$ cat src/rtl/hazard_ctrl_p.sv
// Parametrised hazard controller for the 5-stage pipeline: PC/latch enables and flushes,
// a dcache-wait/halt state machine and saturating stall/flush counters.
module hazard_ctrl_p #(
  parameter int REGW     = 5,
  parameter int FWD_EN   = 1,
  parameter int BR_STAGE = 3,
  parameter int CNTW     = 16
) (
  input  logic            CLK,
  input  logic            nRST,
  input  logic            ihit,
  input  logic            dhit,
  input  logic            dmemreq,
  input  logic            halt,
  input  logic [REGW-1:0] id_rs,
  input  logic [REGW-1:0] id_rt,
  input  logic [REGW-1:0] ex_rd,
  input  logic [REGW-1:0] mem_rd,
  input  logic            ex_regWEN,
  input  logic            mem_regWEN,
  input  logic            ex_memread,
  input  logic            mispredict,
  output logic            pcen,
  output logic [3:0]      latch_en,
  output logic [3:0]      latch_flush,
  output logic            halted,
  output logic [CNTW-1:0] stall_cnt,
  output logic [CNTW-1:0] flush_cnt
);

  typedef enum logic [1:0] {RUN, MEMWAIT, HALTED} state_t;

  // Latches upstream of the branch-resolve stage hold wrong-path work on a mispredict.
  localparam logic [3:0] BR_FLUSH = 4'((1 << BR_STAGE) - 1);

  state_t          state_q, state_d;
  logic [CNTW-1:0] stall_cnt_q, stall_cnt_d;
  logic [CNTW-1:0] flush_cnt_q, flush_cnt_d;

  logic dmiss;
  logic ex_hit, mem_hit, ex_dep, data_hazard;
  logic flush_event;

  assign dmiss = dmemreq & ~dhit;

  always_comb begin
    ex_hit  = ((id_rs != '0) && (id_rs == ex_rd)) || ((id_rt != '0) && (id_rt == ex_rd));
    mem_hit = ((id_rs != '0) && (id_rs == mem_rd)) || ((id_rt != '0) && (id_rt == mem_rd));
    ex_dep  = (FWD_EN != 0) ? ex_memread : ex_regWEN;
    data_hazard = (ex_hit && ex_dep) || ((FWD_EN == 0) && mem_hit && mem_regWEN);
  end

  always_comb begin
    pcen        = 1'b1;
    latch_en    = 4'hF;
    latch_flush = 4'h0;
    flush_event = 1'b0;
    if (!nRST) begin
      pcen        = 1'b0;
      latch_en    = 4'h0;
      latch_flush = 4'hF;
    end else if (state_q == HALTED) begin
      pcen     = 1'b0;
      latch_en = 4'h0;
    end else if (dmiss) begin
      pcen     = 1'b0;
      latch_en = 4'h0;
    end else if (mispredict) begin
      // PC takes the corrected target even without ihit; the in-flight fetch is flushed.
      latch_flush = BR_FLUSH;
      flush_event = 1'b1;
    end else if (data_hazard) begin
      pcen        = 1'b0;
      latch_en    = 4'b1110;
      latch_flush = 4'b0010;
    end else if (!ihit) begin
      pcen        = 1'b0;
      latch_flush = 4'b0001;
    end
  end

  always_comb begin
    state_d = state_q;
    case (state_q)
      RUN: begin
        if (dmiss)     state_d = MEMWAIT;
        else if (halt) state_d = HALTED;
      end
      MEMWAIT: begin
        if (halt && !dmiss) state_d = HALTED;
        else if (dhit)      state_d = RUN;
      end
      HALTED:  state_d = HALTED;
      default: state_d = RUN;
    endcase
  end

  always_comb begin
    stall_cnt_d = stall_cnt_q;
    flush_cnt_d = flush_cnt_q;
    if (!pcen && (state_q != HALTED) && (stall_cnt_q != '1))
      stall_cnt_d = stall_cnt_q + 1'b1;
    if (flush_event && (flush_cnt_q != '1))
      flush_cnt_d = flush_cnt_q + 1'b1;
  end

  always_ff @(posedge CLK or negedge nRST) begin
    if (!nRST) begin
      state_q     <= RUN;
      stall_cnt_q <= '0;
      flush_cnt_q <= '0;
    end else begin
      state_q     <= state_d;
      stall_cnt_q <= stall_cnt_d;
      flush_cnt_q <= flush_cnt_d;
    end
  end

  assign halted    = (state_q == HALTED);
  assign stall_cnt = stall_cnt_q;
  assign flush_cnt = flush_cnt_q;

endmodule

$ cat config.mk
export PLATFORM = asap7
export DESIGN_NAME = hazard_ctrl_p
export DESIGN_NICKNAME = d
export VERILOG_FILES = /design/src/rtl/hazard_ctrl_p.sv
export SDC_FILE = /design/constraint.sdc
export NUM_CORES = 1
export LEC_CHECK = 0
export ABC_AREA = 1
export BUFFER_PORTS_ARGS = -buffer_cell BUFx2_ASAP7_75t_R
export CORE_ASPECT_RATIO = 1.2
export CORE_MARGIN = 0.75
export CORE_UTILIZATION = 25
export CORNER = BC
export CTS_CLUSTER_DIAMETER = 5
export DETAILED_ROUTE_END_ITERATION = 16
export RECOVER_POWER = 100
export SLEW_MARGIN = 20
export SYNTH_ARGS = -nofsm -noshare
export SYNTH_HDL_FRONTEND = slang
export SYNTH_SLANG_ARGS = --single-unit
$ cat constraint.sdc
# times in ps, capacitances in fF
create_clock -name CLK -period 220 [get_ports CLK]
set_input_delay 44 -clock CLK [delete_from_list [all_inputs] [get_ports CLK]]
set_output_delay 44 -clock CLK [all_outputs]
set_load 2 [all_outputs]
-- Word-level counts from Yosys, hierarchy flattened
Cells that the tools add are included.
- input bits: 30
- output and inout port bits: 42
- register bits: 34
- word-level logic and storage cells: 56
- equal/unequal tests: 9
- multiplexer cells: 26
- add/sub/neg operators: 2
- bitwise operators: 2
- reductions and logical operators: 14
- operator list (kind ; number):
    adder 16 x 1 -> 16 bit (second input constant) ; 2
    inequality test 16 bit (second input constant) ; 2
    2-to-1 mux 4 bit ; 4
    2-to-1 mux 1 bit ; 13
    equality test 5 bit ; 2
    2-to-1 mux 2 bit ; 5
    nonzero test 5 bit ; 2
    2-to-1 mux 3 bit ; 3
    logical AND 1 bit ; 7
    inequality test 3 bit (second input constant) ; 2
    one-hot mux 2 bit (3 select lines) ; 1
    equality test 2 x 1 -> 1 bit (second input constant) ; 1
    equality test 2 bit (second input constant) ; 1
    zero test 1 bit ; 2
    zero test 2 bit ; 1
    inequality test 2 bit (second input constant) ; 1
    AND reduction 2 bit ; 1
    AND 1 bit ; 1
    logical OR 1 bit ; 1
    NOT 1 bit ; 1

-- Logic depth before layout (Yosys ltp)
- depth in word-level cells: 12
- mapped depth: 11
- mapped depth without buffers: 11

-- Worst setup path after synthesis
OpenSTA, ideal clock, no wires.
- path type: reg2out
- from: register state_q[1]
- to: output port pcen
- data arrival time: 190.1 ps
- buffers on the path: 2
- setup slack: -14.1 ps
- data required time: 176.0 ps
- stages on the path, launching flop included: 9
- cells stage by stage: DFFASRHQNx1 INVx2 NAND2x2 AND3x1 BUFx6f NAND2x2 AND2x4 AOI21x1 BUFx6f
- cells in the longest elaborated chain, start to end: 3
- RTL lines (element ; line ; RTL):
    start, declared ; 36 ; state_t state_q, state_d;
    start signal, assigned ; 113 ; state_q <= state_d;
    equality test 2 bit ; 62 ; end else if (state_q == HALTED) begin
    2-to-1 mux 1 bit ; 62 ;
    2-to-1 mux 1 bit ; 58 ; if (!nRST) begin
    end, declared ; 23 ; output logic pcen,
Every way passes these cells.

-- Worst setup path after layout
- from: register state_q[1]
- to: output port latch_flush[0]
- cells in the longest elaborated chain, start to end: 3
- RTL lines (element ; line ; RTL):
    equality test 2 bit ; 62 ;
    2-to-1 mux 3 bit ; 62 ;
    2-to-1 mux 4 bit ; 58 ;
    end, declared ; 25 ; output logic [3:0] latch_flush,
Every way passes these cells.

==> metrics.csv <==
metric;value;unit
vias in the first global route;2794;
total DRC errors in the routed layout;0;
Crit Path Category;flop to primary output;
number of sinks on the clock net;34;
die outline height;15.0;um
area leader, netlist;DFFASRHQNx1_ASAP7_75t_R;
Placement Setup Slack;-4.96;ps
count of yosys warnings during synthesis;1;
# IOs;72;
core occupancy in the finished layout;0.358;
DP Wirelength;618;um
initial DRC count;34;
Arr. time, crit path;196;ps
Hold Slack;18.6;ps
run status;finished, violations left;
count of buffer and inverter cells on the critical path;3;
category of the worst setup path capture point;primary output;
reported net switching power;0.000446;W
power per cell area;20300;mW/mm2
Reg2Reg Capture Point;flush_cnt[5];
area share of the leading cell type in the synthesized netlist;0.341;
share of power burned in combinational logic;0.575;
number of distinct library cells after synthesis;26;
# fillers;746;
R2R Setup Slk;6;ps
nature of the critical path startpoint;flop;
hold violation total from the final report;0;
Crit path top cell by count;NAND2x2_ASAP7_75t_R;
sequential area share after synthesis;0.341;
RR Startpoint;flush_cnt[0];
CTS buffer count;5;
cell count after synthesis;270;
total of endpoints with negative setup slack in the final report;5;
Root Buffer;BUFx4_ASAP7_75t_R;
Least-Margin Pin Slew;113;ps
slew margin rel.;0.647;
family with the most delay on the worst path;simple AND/OR/NAND/NOR gates;
maximum buffer depth of the clock tree;2;
timing endpoint of the critical path;latch_flush[0];
total vias in the final route;2752;
RSZ-0062 raised after global routing;true;
nets;454;
Worst path depth;8;
sw frac;0.416;
pin count of the biggest net entering global routing;36;
wire length of the first global-routing pass;1270;um
count of max-cap constraint violations;0;
x dimension of the die;12.7;um
first element of the critical path;state_q[1];
Reg power frac;0.245;
clock group share of total power;0.180;
clock period minus worst slack;240;ps
placed insts;489;
drt pass-1 iters;2;
path depth of the worst reg2reg path;10;
global-route congestion overflow total;0;
area of the die;191;um2
latest clock arrival within the worst-skew pair;41;ps
worst-path maximum fanout;4;
share of cells above drive strength 1;0.480;
number of non-filler instances in the completed layout;523;
effective utilization at floorplan;0.256;
Area Overhead vs Synth;39.8;%
Final Power;0.00107;W
fin. max-slew vios;0;
maximum level of the CTS H-tree;2;
number of rows in the core area;49;
Routed Wire Length;772;um
synthesized area per cell;0.140;um2
overall fraction of global-route tracks in use;0.0516;
DR WL/cell;1.48;um
worst clock skew on the final layout;2.55;ps
total of flip-flops plus latches after synthesis;34;
number of buffer cells added on primary ports;64;
count of antenna-violating nets left after detailed routing;0;
internal power contribution;0.000626;W
placeable core area;148;um2
static leakage;32.2;nW
ant diodes;0;
sequence of cells on the critical path;INVx2 > NAND2x2 > AND3x4 > NAND2x2 > AND2x4 > INVx3 > AO21x1 > BUFx3;
routed via count divided by cell count;5.26;
synth top area cells;DFFASRHQNx1_ASAP7_75t_R, OAI21x1_ASAP7_75t_R, XOR2x2_ASAP7_75t_R;
part of the cycle the worst path needs;1.09;
maximum clock frequency;4160;MHz
failing checks;negative setup slack;
Hold WC Path Type;primary input to flop;
netlist area before placement;37.9;um2
TritonCTS clock tree;built;
Worst Slack Setup Final;-20.4;ps
Clock Pin Slew Worst Setup and Hold Paths;17;ps
placer congestion estimate;0.553;
data required time of the critical path;176;ps
worst vdd rail ir drop;5270;uV
maximum cell stage delay along the critical path;48;ps
standard cell with the maximum stage delay on the critical path;DFFASRHQNx1_ASAP7_75t_R;
synthesized netlist by cell type:
cell type                instances
OAI21x1_ASAP7_75t_R             39
DFFASRHQNx1_ASAP7_75t_R         34
INVx1_ASAP7_75t_R               34
NOR2x1_ASAP7_75t_R              30
NAND2x1_ASAP7_75t_R             26
XOR2x2_ASAP7_75t_R              26
AOI21x1_ASAP7_75t_R             15
INVx2_ASAP7_75t_R               12
AND2x2_ASAP7_75t_R              11
NAND2x2_ASAP7_75t_R              7
AND3x1_ASAP7_75t_R               4
BUFx6f_ASAP7_75t_R               4
NOR2x2_ASAP7_75t_R               4
AND4x1_ASAP7_75t_R               3
AO21x1_ASAP7_75t_R               3
NAND3x1_ASAP7_75t_R              3
NAND3x2_ASAP7_75t_R              3
BUFx2_ASAP7_75t_R                2
NOR3x2_ASAP7_75t_R               2
XNOR2x2_ASAP7_75t_R              2
AND2x4_ASAP7_75t_R               1
AO31x2_ASAP7_75t_R               1
BUFx12f_ASAP7_75t_R              1
OAI22x1_ASAP7_75t_R              1
OR4x1_ASAP7_75t_R                1
TIEHIx1_ASAP7_75t_R              1
layout by cell type, fill, tap and decap left out, types with 8 or more instances in the layout:
cell and count:
BUFx3_ASAP7_75t_R 52, TIEHIx1_ASAP7_75t_R 34, AND2x2_ASAP7_75t_R 10, INVx1_ASAP7_75t_R 32, NAND2x1_ASAP7_75t_R 25, INVx2_ASAP7_75t_R 13
BUFx6f_ASAP7_75t_R 11, NAND2x2_ASAP7_75t_R 8, AOI21x1_ASAP7_75t_R 15, NOR2x1_ASAP7_75t_R 29, OAI21x1_ASAP7_75t_R 39, DFFASRHQNx1_ASAP7_75t_R 34
BUFx2_ASAP7_75t_R 58, XOR2x2_ASAP7_75t_R 26
state kept, by name, indices dropped and copies added (netlist names):
name,flops
flush_cnt,16
state_q,2
stall_cnt,16
worst register-to-register path: cells and delay by family, from the launching register on:
family        cells  stage delay (ps)
xor+xnor          1               25
flops             1               50
simple gates      9              126
metrics by stage:
step / TNS (ps) / area, um2
3_5_place_dp: -46.9 / 48.8
4_1_cts: -77.8 / 51.5
3_3_place_gp: -18.4 / 48.8
5_1_grt: -136 / 52.9
2_1_floorplan: -57.3 / 39.3
6_report: -80.6 / 52.9
what timing repair did:
item / CTS / global route
pin swaps: 13 / 16
setup endpoints to repair: 24 / 33
endpoints found under the hold margin: 0 / 0
setup buffers: 14 / 12
gates resized for setup: 16 / 13
hold buffers: 0 / 0
layout make-up:
cell class	count	area [um2]	area share
well taps	98	2.86	0.0540
multi-input cells	182	22.0	0.417
clock buffers	8	0.991	0.0187
flip-flops and latches	34	12.9	0.244
tie cells	34	1.49	0.0281
repair buffers	121	10.4	0.197
inverters	46	2.23	0.0421
worst min-delay path by stage:
| stage | slack, ps | depth (start not counted) | to | from |
|---|---|---|---|---|
| finish | 19 | 3 | state_q[0] | dhit |
| global route | 17 | 3 | state_q[0] | dhit |
| CTS | 17 | 3 | state_q[0] | dhit |
| detailed placement | 38 | 1 | stall_cnt[15] | stall_cnt[15] |
| global placement | 37 | 1 | stall_cnt[15] | stall_cnt[15] |
| floorplan | 27 | 0 | flush_cnt[0] | nRST |
power by group through the flow:
stage	combinational, W	sequential, W	clock, W
final	0.000616	0.000263	0.000193
after global routing	0.000645	0.000265	0.000204
after CTS	0.000591	0.000263	0.000197
after detailed placement	0.000540	0.000268	0
after global placement	0.000533	0.000267	0
after floorplan	0.000409	0.000272	0
per-layer routing:
layer  global-route usage  routed length [um]  vias up
M1                      -                   -     1106
M5                 0.0196                  28        0
M7                      0                   0        -
M6                      0                   0        0
M2                  0.102                 285     1507
M3                  0.109                 399      106
M4                 0.0200                  59       33
cell families (layout without fill, tap and decap cells):
family / Yosys count / after routing / share of synthesized area
AND/OR/NAND/NOR: 95 / 95 / 0.272
AO/OA/AOI/OAI: 59 / 59 / 0.183
buffers and inverters: 53 / 175 / 0.0840
flip-flops: 34 / 34 / 0.341
XOR/XNOR: 28 / 28 / 0.119
other: 1 / 34 / 0.00116
Power figures use the tool's default switching activity.
